--- src/rtl/snake_game_ctrl.sv ---
// rtl/snake_game_ctrl.sv - per-frame snake game sequencer: collision flags, score and move rate
module snake_game_ctrl #(
    parameter int SCORE_W     = 8,
    parameter int MOVE_PERIOD = 8,
    parameter int MIN_PERIOD  = 2,
    parameter int SPEED_SHIFT = 2
) (
    input  logic               clk,
    input  logic               reset,
    input  logic               i_frame_end,
    input  logic [1:0]         i_coll_state,
    input  logic               i_start,
    output logic               o_running,
    output logic               o_game_over,
    output logic               o_move_tick,
    output logic               o_grow,
    output logic               o_apple_respawn,
    output logic               o_restart,
    output logic [SCORE_W-1:0] o_score
);

    typedef enum logic [1:0] {
        IDLE = 2'd0,
        RUN  = 2'd1,
        OVER = 2'd2
    } state_t;

    localparam int CW = (SCORE_W + 1 > 9) ? SCORE_W + 1 : 9;
    localparam logic [CW-1:0]      C_MOVE    = CW'(MOVE_PERIOD);
    localparam logic [CW-1:0]      C_MIN     = CW'(MIN_PERIOD);
    localparam logic [SCORE_W-1:0] SCORE_MAX = {SCORE_W{1'b1}};

    state_t             r_state;
    logic [7:0]         r_frame_cnt;
    logic               r_hit_flag;
    logic               r_apple_flag;

    logic               w_hit_eff;
    logic               w_apple_eff;
    logic [CW-1:0]      w_score_shr;
    logic [CW-1:0]      w_period;
    logic [CW-1:0]      w_cnt_next;
    logic               w_move;

    assign w_hit_eff   = r_hit_flag   | (i_coll_state == 2'b01);
    assign w_apple_eff = r_apple_flag | (i_coll_state == 2'b10);

    // Clamp before subtracting so a large score can never wrap the period.
    assign w_score_shr = CW'(o_score) >> SPEED_SHIFT;
    assign w_period    = (w_score_shr >= C_MOVE - C_MIN) ? C_MIN : (C_MOVE - w_score_shr);
    assign w_cnt_next  = CW'(r_frame_cnt) + CW'(1);
    assign w_move      = (w_cnt_next >= w_period);

    always_ff @(posedge clk) begin
        if (reset) begin
            r_state         <= IDLE;
            r_frame_cnt     <= 8'd0;
            r_hit_flag      <= 1'b0;
            r_apple_flag    <= 1'b0;
            o_running       <= 1'b0;
            o_game_over     <= 1'b0;
            o_move_tick     <= 1'b0;
            o_grow          <= 1'b0;
            o_apple_respawn <= 1'b0;
            o_restart       <= 1'b0;
            o_score         <= '0;
        end else begin
            o_move_tick     <= 1'b0;
            o_grow          <= 1'b0;
            o_apple_respawn <= 1'b0;
            o_restart       <= 1'b0;
            case (r_state)
                IDLE, OVER: begin
                    if (i_start) begin
                        r_state      <= RUN;
                        o_running    <= 1'b1;
                        o_game_over  <= 1'b0;
                        o_restart    <= 1'b1;
                        o_score      <= '0;
                        r_frame_cnt  <= 8'd0;
                        r_hit_flag   <= 1'b0;
                        r_apple_flag <= 1'b0;
                    end
                end
                RUN: begin
                    if (i_frame_end) begin
                        r_hit_flag   <= 1'b0;
                        r_apple_flag <= 1'b0;
                        if (w_hit_eff) begin
                            r_state     <= OVER;
                            o_running   <= 1'b0;
                            o_game_over <= 1'b1;
                        end else begin
                            if (w_apple_eff) begin
                                o_grow          <= 1'b1;
                                o_apple_respawn <= 1'b1;
                                if (o_score != SCORE_MAX) begin
                                    o_score <= o_score + SCORE_W'(1);
                                end
                            end
                            if (w_move) begin
                                o_move_tick <= 1'b1;
                                r_frame_cnt <= 8'd0;
                            end else begin
                                r_frame_cnt <= w_cnt_next[7:0];
                            end
                        end
                    end else begin
                        r_hit_flag   <= w_hit_eff;
                        r_apple_flag <= w_apple_eff;
                    end
                end
                default: begin
                    r_state     <= IDLE;
                    o_running   <= 1'b0;
                    o_game_over <= 1'b0;
                end
            endcase
        end
    end

endmodule

--- config.mk ---
export PLATFORM = ihp-sg13g2
export DESIGN_NAME = snake_game_ctrl
export DESIGN_NICKNAME = d
export VERILOG_FILES = /design/src/rtl/snake_game_ctrl.sv
export SDC_FILE = /design/constraint.sdc
export NUM_CORES = 1
export LEC_CHECK = 0
export BUFFER_PORTS_ARGS = -buffer_cell sg13g2_buf_2
export CORE_AREA = 18 18 81 84
export DETAILED_ROUTE_END_ITERATION = 12
export DIE_AREA = 0 0 99 102
export GPL_TIMING_DRIVEN = 0
export PLACE_DENSITY = 0.79
export SYNTH_ARGS = -nofsm -noshare
export SYNTH_HDL_FRONTEND = slang
export SYNTH_SLANG_ARGS = --single-unit
--- constraint.sdc ---
create_clock -name clk -period 1.48 [get_ports clk]
set_input_delay 0.37 -clock clk [delete_from_list [all_inputs] [get_ports clk]]
set_output_delay 0.37 -clock clk [all_outputs]
set_load 0.005 [all_outputs]
======== Word-level counts from Yosys, hierarchy flattened ========
Cells that the tools add are included.
word-level totals
  flip-flop bits (word level) ............. 25
  word-level logic and storage cells ...... 70
operators by class
  add/sub/neg operators ................... 3
  magnitude comparators ................... 2
  equality and inequality tests ........... 11
  muxes and demuxes ....................... 30
  bitwise gates (word level) .............. 5
  reduce and logical (&&, ||, !) cells .... 9
operators by type and width
  operator                                             number
  2-to-1 mux 8 bit                                     8
  one-hot mux 8 bit (2 select lines)                   2
  != test 2 bit, second input constant                 6
  2-to-1 mux 1 bit                                     11
  adder 8 x 1 -> 9 bit, second input constant          1
  >= comparator 9 bit                                  1
  2-to-1 mux 9 bit                                     1
  adder 8 x 1 -> 8 bit, second input constant          1
  != test 8 bit, second input constant                 1
  one-hot mux 1 bit (2 select lines)                   4
  subtractor 4 x 6 -> 7 bit, first input constant      1
  >= comparator 6 x 3 -> 1 bit, second input constant  1
  2-to-1 mux 2 bit                                     3
  AND reduction 6 bit                                  1
  equality test 2 x 1 -> 1 bit, second input constant  2
  equality test 2 bit, second input constant           2
  one-hot mux 2 bit (2 select lines)                   1
  AND reduction 4 bit                                  1
  OR reduction 2 bit                                   2
  OR reduction 4 bit                                   1
  NOT 1 bit                                            3
  AND reduction 3 bit                                  1
  logical NOT 2 bit                                    1
  OR 1 bit                                             2
  2 further kinds                                      2

======== Longest topological paths before layout ========
Gate-level depths: netlist (run 1).
  depth after elaboration ................. 7
  depth in mapped cells ................... 7
  gate-level depth less buffers ........... 5

======== Worst setup path before layout (run 1) ========
Ideal clock, no wire load.
  path type ............................... in2reg
  start ................................... input i_coll_state[1]
  end ..................................... register o_score[1]
  library setup time ...................... 0.119 ns
  data arrival time ....................... 1.186 ns
  setup slack ............................. 0.175 ns
  stages .................................. 6
  cells stage by stage .................... nand2b_1 -> nand4_1 -> a221oi_1 -> buf_2 -> a21oi_1 -> a21o_1
between the ends
  word-level cells in the longest chain between the ends .. 4
RTL lines
  item                                                                 line    source
  start: declaration                                                   11      input logic [1:0] i_coll_state,
  equality test 2 bit or equality test 2 x 1 -> 1 bit (tied branches)  46, 45
  OR 1 bit (on tied branches)                                          46, 45
  != test 2 bit (no line)                                              --
  AND reduction 6 bit (no line) *                                      --
  end signal: assignment                                               98      o_score <= o_score + SCORE_W'(1);
  end: declaration                                                     19      output logic [SCORE_W-1:0] o_score
Every way passes the cells marked *; elsewhere a longest branch is shown, timed or not.
A chain may end at the register's enable or synchronous reset.

======== Worst setup path after layout (run 1) ========
  start ................................... register r_state[0]
  end ..................................... register o_score[3]
between the ends
  word-level cells in the longest chain between the ends .. 4
RTL lines
  item                                                           line  source
  start: declaration                                             33    state_t r_state;
  start signal: assignment                                       56    r_state <= IDLE;
  start signal: assignment                                       75    r_state <= RUN;
  start signal: assignment                                       90    r_state <= OVER;
  equality test 2 bit or logical NOT 2 bit (tied branches)       72    case (r_state)
  OR reduction 2 bit                                             72
  != test 2 bit (no line) or nonzero test 2 bit (tied branches)  --
  AND reduction 6 bit (no line)                                  --
Several ways; a longest one is shown, not always the timed one.

==> flow_summary.yaml, run 1 <==
timing:
  fin_crit_sh_pct: 96.28
  fanout_violations: 0
  slew_headroom_pct: 86.19
  fin_worst_skew_ns: 0.008632
  slew_viol_final: 0
  hold_viol_final: 0
  period_minus_slack_ns: 1.425
  tightestPinTransition_ns: 0.3463
  setup_viol: 0
  fmax_ghz: 0.7018
  finalSetupTns_ns: 0
cts:
  cts_tree: "built"
  insertion_delay_ns: 0.19
  cts_buffers: 5
  clk_path_buf_depth: 2
  clkTransAtPathRegs_ns: 0.06
  htreeDepth: 2
  cts.sinks: 18
  clock-root-buffer: "buf_2"
grt:
  grt_pass1_vias: 965
  grt_pass1_wl_um: 5688
  antenna_found_initial: 0
  gr-total-overflow: 0
  grt_use_total_pct: 5.163
  grt_max_degree: 9
power_and_ir_drop:
  sw_frac_of_total_pct: 17.51
  p_per_area_nw_per_um2: 403.7
  p_switching_uw: 166.1
  power_frac_clock_pct: 18.6
  p_int_uw: 782.3
  comb_power_share_pct: 10.7
  peakVddDrop_mv: 2.554
  p_leak_nw: 112.9
  pwr-share-seq_pct: 70.8
  p_total_uw: 948.5
drt:
  drc: 0
  drtIter0Drc: 150
  wl_um: 3552
  num_vias: 1056
  ant_nets: 0
  first_pass_iters: 4
  routedWlPerCell_um: 19.30
  via_per_inst: 5.739
worst_setup_path:
  path_max_fanout: 8
  max_stage_delay_ns: 0.22
  cp_cell_sequence: "nor2b_2 > buf_8 > buf_4 > nand4_1 > a221oi_1 > buf_1 > buf_1 > and2_2 > a21o_1"
  critical_path.most_common_cell: "buf_1"
  crit_family: "simple AND/OR/NAND/NOR gates"
  crit_type: "register to register"
  arrival_ns: 1.50
  crit_required_ns: 1.55
  critPathSlowestCell: "a221oi_1"
  startpoint_type: "register"
  crit_path_end_kind: "register"
  cp_num_buf_inv: 4
die:
  die_w_um: 99
  dieHeight_um: 102
  ios: 20
  die-area_um2: 10100
  taps: 0
  rows: 17
  core_region_area_um2: 4010
  initial_core_util_pct: 46.74
cells_and_area:
  final_nets: 190
  area_delta_synth_final_pct: 25.36
  antenna_cells: 0
  drive_above_1_share_pct: 17.93
  fin_area_um2: 2350
  nFillCells: 229
  postLayoutCoreUtil_pct: 58.60
place:
  placed_cell_area_um2: 2197
  routabilityCongestion: 0.4583
  port_buffers: 18
  dp_hpwl_um: 2651
synth:
  synth_area_leaders: "dfrbpq_1 (47%), nand2_1 (6.6%), a21oi_1 (5.8%)"
  synth_top_area_share_pct: 47.05
  seq_area_frac_synth_pct: 47.05
  avgSynthCellArea_um2: 14.53
  synthesis.area_um2: 1874
  ys_seq_elements: 18
  ys_types: 23
  ys_warn_count: 1
  postSynthCellCount: 129
  synth_top_cell_by_area: "dfrbpq_1"
worst_hold_path:
  hold_path_class: "register to register"
status:
  status: "complete, no violations"
run:
  maxCapViolCount: 0
## per-layer routing
layer	vias up	wire [µm]	track usage (%)
Metal1	555	-	-
Metal4	3	247	0.1410
Metal5	-	34	0
Metal2	445	2007	14.29
Metal3	53	1264	6.986
## worst min-delay path: stages, from the launching register on
cell      delay [ns]
dfrbpq_1        0.19
a22oi_1         0.06
nor2_1          0.04
## logic make-up (layout without fill, tap and decap cells)
logic type | Yosys count | count (layout) | share of synthesized area [%]
other | 1 | 18 | 0.3872
buffers and inverters | 14 | 52 | 5.712
AOI/OAI and AO/OA | 26 | 26 | 14.61
and+or+nand+nor | 70 | 70 | 32.24
DFF | 18 | 18 | 47.05
## area by class of cell
type	instances	area, µm²	area share, %
Multi-Input combinational cell	96	890.9	37.92
Sequential cell	18	883.6	37.61
Timing Repair Buffer	31	281.2	11.97
Tie cell	18	130.6	5.560
Buffer	6	63.50	2.703
Clock buffer	5	45.36	1.931
Inverter	8	43.55	1.853
Clock inverter	2	10.89	0.4633
## flip-flops by register name, summed over array words and instances, names as in the netlist
register / flops
r_frame_cnt: 3
o_game_over: 1
o_score: 8
r_apple_flag: 1
r_state: 1
o_restart: 1
o_apple_respawn: 1
o_move_tick: 1
r_hit_flag: 1
## synthesized netlist by cell type
master / number
nor4_1: 2
o21ai_1: 4
a21oi_1: 12
nor2_1: 11
a21o_1: 5
buf_1: 3
nand4_1: 5
and2_1: 2
nor2b_1: 4
a221oi_1: 3
buf_2: 2
inv_1: 8
tiehi: 1
dfrbpq_1: 18
buf_8: 1
or2_1: 1
nand2b_1: 5
nand2_1: 17
nor3_1: 12
and3_1: 1
nand3_1: 9
nor2b_2: 1
a22oi_1: 2
## cells in the final DEF (no fill, tap or decap), types with 2 or more instances in the layout
cell       n
a21o_1     5
a21oi_1   12
a221oi_1   3
a22oi_1    2
buf_1     14
buf_2     25
buf_8      2
dfrbpq_1  17
inv_1     10
nand2_1   16
nand2b_1   5
nand3_1    9
nand4_1    5
nor2_1    11
nor2b_1    4
nor3_1    11
nor4_1     2
o21ai_1    4
tiehi     18
## metrics by stage
| stage | instances | worst slack (ns) | hold slack, ns |
|---|---|---|---|
| 4_1_cts | 181 | 0.02566 | 0.3279 |
| 2_1_floorplan | 146 | 0.1747 | 0.2823 |
| 3_3_place_gp | 164 | -0.02982 | 0.2985 |
| 3_5_place_dp | 169 | -0.3193 | 0.3052 |
| 6_report | 184 | 0.05509 | 0.3227 |
| 5_1_grt | 184 | -0.006582 | 0.3436 |
## power groups by stage
| stage | clock network (mW) | logic (mW) | registers [mW] |
|---|---|---|---|
| 4_1_cts | 0.183 | 0.0882 | 0.671 |
| 3_3_place_gp | 0 | 0.0767 | 0.681 |
| 3_5_place_dp | 0 | 0.0826 | 0.681 |
| 6_report | 0.176 | 0.101 | 0.671 |
| 5_1_grt | 0.204 | 0.111 | 0.670 |
| 2_1_floorplan | 0 | 0.0561 | 0.681 |
## worst paths after layout
path                 from      endpoint  slack (ns)  cells after the start
max            r_state[0]    o_score[3]        0.06                      9
min          r_apple_flag  r_apple_flag        0.32                      2
max reg2reg    r_state[0]    o_score[3]        0.06                      9
min reg2reg  r_apple_flag  r_apple_flag        0.32                      2
## repair_timing
| action | 4_1_cts | 5_1_grt |
|---|---|---|
| setup endpoints to repair | 9 | 10 |
| hold buffers | 0 | 0 |
| pin swaps | 2 | 4 |
| setup buffers | 5 | 3 |
| cloned | 0 | 0 |
| endpoints found under the hold margin | 0 | 0 |
| gates resized for setup | 3 | 6 |
Power figures use the tool's default switching activity.
==> run 2, diff against run 1 <==
--- a/config.mk
+++ b/config.mk
@@ -11,6 +11,7 @@
 export DIE_AREA = 0 0 99 102
 export GPL_TIMING_DRIVEN = 0
 export PLACE_DENSITY = 0.79
+export REMOVE_ABC_BUFFERS = 1
 export SYNTH_ARGS = -nofsm -noshare
 export SYNTH_HDL_FRONTEND = slang
 export SYNTH_SLANG_ARGS = --single-unit
==> flow_summary.yaml, run 2 (same netlist as run 1, synthesis figures left out) <==
die:
  rows: 17
  die_w_um: 99
  ios: 20
  core_region_area_um2: 4010
  initial_core_util_pct: 46.74
  dieHeight_um: 102
  die-area_um2: 10100
  taps: 0
cts:
  clock-root-buffer: "buf_2"
  cts_buffers: 5
  clk_path_buf_depth: 2
  clkTransAtPathRegs_ns: 0.06
  cts.sinks: 18
  insertion_delay_ns: 0.20
  cts_tree: "built"
  htreeDepth: 2
  holdBufCountCts: 0
place:
  dpl_worst_slack_ns: -0.6161
  port_buffers: 19
  routabilityCongestion: 0.4570
  placed_cell_area_um2: 2150
  dp_hpwl_um: 2731
worst_setup_path:
  r2r_cells: 8
  critPathSlowestCell: "dfrbpq_2"
  crit_path_end_kind: "register"
  reg2reg_from: "r_state[0]"
  arrival_ns: 1.47
  cp_cell_sequence: "nor2b_2 > buf_8 > buf_8 > nand4_1 > a221oi_1 > buf_2 > and2_2 > a21o_1"
  startpoint_type: "register"
  crit_required_ns: 1.56
  crit_type: "register to register"
  r2r-end: "o_score[5]"
  critical_path.most_common_cell: "buf_8"
  path_max_fanout: 8
  timing.reg2reg.setup_slack_ns: 0.1
  max_stage_delay_ns: 0.21
timing:
  fanout_violations: 0
  fin_crit_sh_pct: 93.51
  slew_headroom_pct: 86.65
  slew_viol_final: 0
  period_minus_slack_ns: 1.384
  fin_worst_skew_ns: 0.006481
  fmax_ghz: 0.7226
  hold_viol_final: 0
  setup_viol: 0
  layout_setup_ws_ns: 0.09613
  tightestPinTransition_ns: 0.3347
run:
  maxCapViolCount: 0
grt:
  grt_pass1_vias: 1001
  grt_use_total_pct: 5.549
  grt_max_degree: 9
  gr-total-overflow: 0
  grt_pass1_wl_um: 6055
  antenna_found_initial: 0
power_and_ir_drop:
  p_per_area_nw_per_um2: 407.2
  p_leak_nw: 113.4
  peakVddDrop_mv: 2.472
cells_and_area:
  final_common_cell: "buf_2"
  postLayoutCoreUtil_pct: 58.55
  reg_top3: "o_score: 8 flops, r_frame_cnt: 3 flops"
  largest_register_ffs: 8
  largest_register: "o_score"
  area_delta_synth_final_pct: 25.27
  final_cell_mix: "buf_2 (25), tiehi (18), nand2_1 (17), dfrbpq_1 (17), buf_1 (13)"
  nFillCells: 226
  final_nets: 189
  fin_area_um2: 2348
  drive_above_1_share_pct: 17.49
  antenna_cells: 0
worst_hold_path:
  hold_path_startpoint: "r_hit_flag"
  whs_endpoint: "r_hit_flag"
  hold_depth: 2
  hold_path_class: "register to register"
drt:
  first_pass_iters: 4
  wl_um: 3686
  via_per_inst: 5.765
  drtIter0Drc: 90
  routedWlPerCell_um: 20.14
  drc: 0
  num_vias: 1055
  ant_nets: 0
status:
  status: "complete, no violations"
==> run 2: report_power, final <==
part / switching, mW / total, mW / internal [mW]
clock network: 0.110 / 0.181 / 0.0712
registers: 0.00474 / 0.670 / 0.666
logic: 0.0574 / 0.104 / 0.0469
total: 0.172 / 0.956 / 0.784
==> run 2: layout make-up <==
| cell class | count | area, µm² | share of cell area, % |
|---|---|---|---|
| sequential | 18 | 883.6 | 37.64 |
| timing repair buffer | 36 | 346.6 | 14.76 |
| inverter | 8 | 43.55 | 1.855 |
| clock buffer | 5 | 45.36 | 1.932 |
| multi-input combinational | 96 | 887.2 | 37.79 |
| clock inverter | 2 | 10.89 | 0.4637 |
| tie | 18 | 130.6 | 5.564 |
==> run 2: worst max-delay path by stage <==
stage                from         end  slack (ns)  depth (start not counted)
2_1_floorplan  r_state[0]  o_score[1]       -0.16                          5
3_3_place_gp   r_state[0]  o_score[6]       -0.55                          5
3_5_place_dp   r_state[0]  o_score[6]       -0.62                          8
4_1_cts        r_state[0]  o_score[0]        0.02                          9
5_1_grt        r_state[0]  o_score[6]       -0.01                          8
6_report       r_state[0]  o_score[5]         0.1                          8
==> run 2: what timing repair did <==
item,4_1_cts,5_1_grt
gates resized for setup,6,5
cloned,0,0
setup buffers,7,4
setup endpoints to repair,11,11
pin swaps,2,2
==> run 2: critical path, delay by kind of cell, from the launching register on <==
family / cells / cell delay [ns]
compound gates: 2 / 0.32
buf+inv: 3 / 0.31
flops: 1 / 0.21
simple gates: 3 / 0.42
==> run 2: metal layers <==
metal   up-vias  routed length, µm  global-route usage, %
Metal4        0                187                      0
Metal1      554                  -                      -
Metal5        -                  0                      0
Metal2      459               2274                  16.50
Metal3       42               1224                  6.726
==> run 2: through the flow <==
| step | power (mW) | hold WS [ns] | instances | setup TNS (ns) |
|---|---|---|---|---|
| after floorplan | 0.7251 | 0.2801 | 140 | -1.056 |
| after global placement | 0.7491 | 0.3008 | 159 | -4.012 |
| after detailed placement | 0.7569 | 0.3050 | 165 | -4.968 |
| after CTS | 0.9463 | 0.3227 | 179 | 0 |
| after global routing | 0.9993 | 0.3517 | 183 | -0.03735 |
| final | 0.9561 | 0.3202 | 183 | 0 |
==> run 3, diff against run 2 <==
--- a/config.mk
+++ b/config.mk
@@ -10,7 +10,7 @@
 export DETAILED_ROUTE_END_ITERATION = 12
 export DIE_AREA = 0 0 99 102
 export GPL_TIMING_DRIVEN = 0
-export PLACE_DENSITY = 0.79
+export PLACE_DENSITY = 0.72
 export REMOVE_ABC_BUFFERS = 1
 export SYNTH_ARGS = -nofsm -noshare
 export SYNTH_HDL_FRONTEND = slang
==> flow_summary.yaml, run 3 (same netlist as run 1, synthesis figures left out) <==
status:
  status: "complete, no violations"
timing:
  rsz0062_at_grt: "true"
  fin_crit_sh_pct: 92.06
  layout_setup_ws_ns: 0.1175
  slew_viol_final: 0
  setup_viol: 0
  hold_viol_final: 0
  fmax_ghz: 0.7339
  tightestPinTransition_ns: 0.3128
  period_minus_slack_ns: 1.363
  fin_worst_skew_ns: 0.007872
  fanout_violations: 0
  slew_headroom_pct: 87.52
drt:
  drtIter0Drc: 114
  routedWlPerCell_um: 20.40
  drc: 0
  wl_um: 3774
  num_vias: 1039
  via_per_inst: 5.616
  ant_nets: 0
  first_pass_iters: 4
cells_and_area:
  largest_register: "o_score"
  reg_top3: "o_score: 8 flops, r_frame_cnt: 3 flops"
  largest_register_ffs: 8
  final_common_cell: "buf_2"
  final_cell_mix: "buf_2 (25), tiehi (18), nand2_1 (17), dfrbpq_1 (17), buf_1 (14)"
  final_nets: 191
  area_delta_synth_final_pct: 27.69
  antenna_cells: 0
  drive_above_1_share_pct: 17.30
  fin_area_um2: 2393
worst_setup_path:
  startpoint_type: "register"
  crit_required_ns: 1.56
  crit_path_end_kind: "register"
  crit_type: "register to register"
  arrival_ns: 1.44
  path_max_fanout: 5
run:
  maxCapViolCount: 0
die:
  core_region_area_um2: 4010
  initial_core_util_pct: 46.74
  ios: 20
  rows: 17
  dieHeight_um: 102
  die-area_um2: 10100
  die_w_um: 99
  taps: 0
grt:
  grt_pass1_vias: 965
  grt_pass1_wl_um: 5853
  gr-total-overflow: 0
  grt_max_degree: 9
  antenna_found_initial: 0
  grt_use_total_pct: 5.392
power_and_ir_drop:
  peakVddDrop_mv: 2.008
  p_per_area_nw_per_um2: 404.7
  p_leak_nw: 111.3
cts:
  clk_path_buf_depth: 2
  cts.sinks: 18
  insertion_delay_ns: 0.20
  cts_tree: "built"
  clock-root-buffer: "buf_2"
  holdBufCountCts: 0
  cts_buffers: 5
  htreeDepth: 2
  clkTransAtPathRegs_ns: 0.06
place:
  routabilityCongestion: 0.4511
  placed_cell_area_um2: 2150
  dp_hpwl_um: 2620
  port_buffers: 19
  dpl_worst_slack_ns: -0.6427
worst_hold_path:
  hold_path_class: "register to register"
run 3: cell count changes in the layout (fill, tap and decap cells not counted):
cell    before  now
buf_1       13   14
buf_16       0    1
nor3_1      11   12
nor3_2       1    0
run 3: per-layer routing:
layer   routed length (µm)  GRT usage (%)
Metal5                   0              0
Metal4                 252              0
Metal3                1379          7.432
Metal2                2142          14.90
run 3: power breakdown:
group	switching, mW	total (mW)	internal [mW]
clock	0.110	0.181	0.0712
sequential	0.00464	0.670	0.666
combinational	0.0597	0.117	0.0569
total	0.175	0.968	0.794
run 3: worst paths after layout:
| path | end | startpoint | cells past startpoint | slack, ns |
|---|---|---|---|---|
| setup / recovery | o_score[3] | r_state[0] | 8 | 0.12 |
| hold / removal | r_hit_flag | r_hit_flag | 2 | 0.32 |
| setup reg to reg | o_score[3] | r_state[0] | 8 | 0.12 |
| hold reg to reg | r_hit_flag | r_hit_flag | 2 | 0.32 |
run 3: worst max-delay path, cell delays in order, from the launching register on:
cell      delay [ns]
dfrbpq_2        0.20
nor2b_2         0.13
buf_8           0.10
buf_16          0.06
nand4_1         0.12
a221oi_1        0.22
buf_2           0.15
and2_2          0.14
a21o_1          0.11
run 3: final cells by class:
| class | instances | area [µm²] |
|---|---|---|
| multi-input cells | 96 | 880.0 |
| tie cells | 18 | 130.6 |
| clock buffers | 5 | 45.36 |
| repair buffers | 38 | 399.2 |
| flip-flops and latches | 18 | 883.6 |
| fillers | 222 | 1617 |
| clock inverters | 2 | 10.89 |
| inverters | 8 | 43.55 |
run 3: per-stage QoR:
step	TNS [ns]	cells	util (%)	hold slack [ns]	total power, mW
2_1_floorplan	-1.056	140	-	0.2801	0.7251
3_3_place_gp	-4.126	159	52.53	0.3014	0.7499
3_5_place_dp	-5.311	165	53.62	0.2977	0.7569
4_1_cts	0	179	56.74	0.3145	0.9446
5_1_grt	-0.01792	185	59.68	0.3297	1.006
6_report	0	185	59.68	0.3177	0.9684
run 3: what timing repair did:
action / in CTS / in global routing
resized for setup: 6 / 8
endpoints found under the setup margin: 11 / 11
pin swaps: 2 / 2
setup buffers: 7 / 7
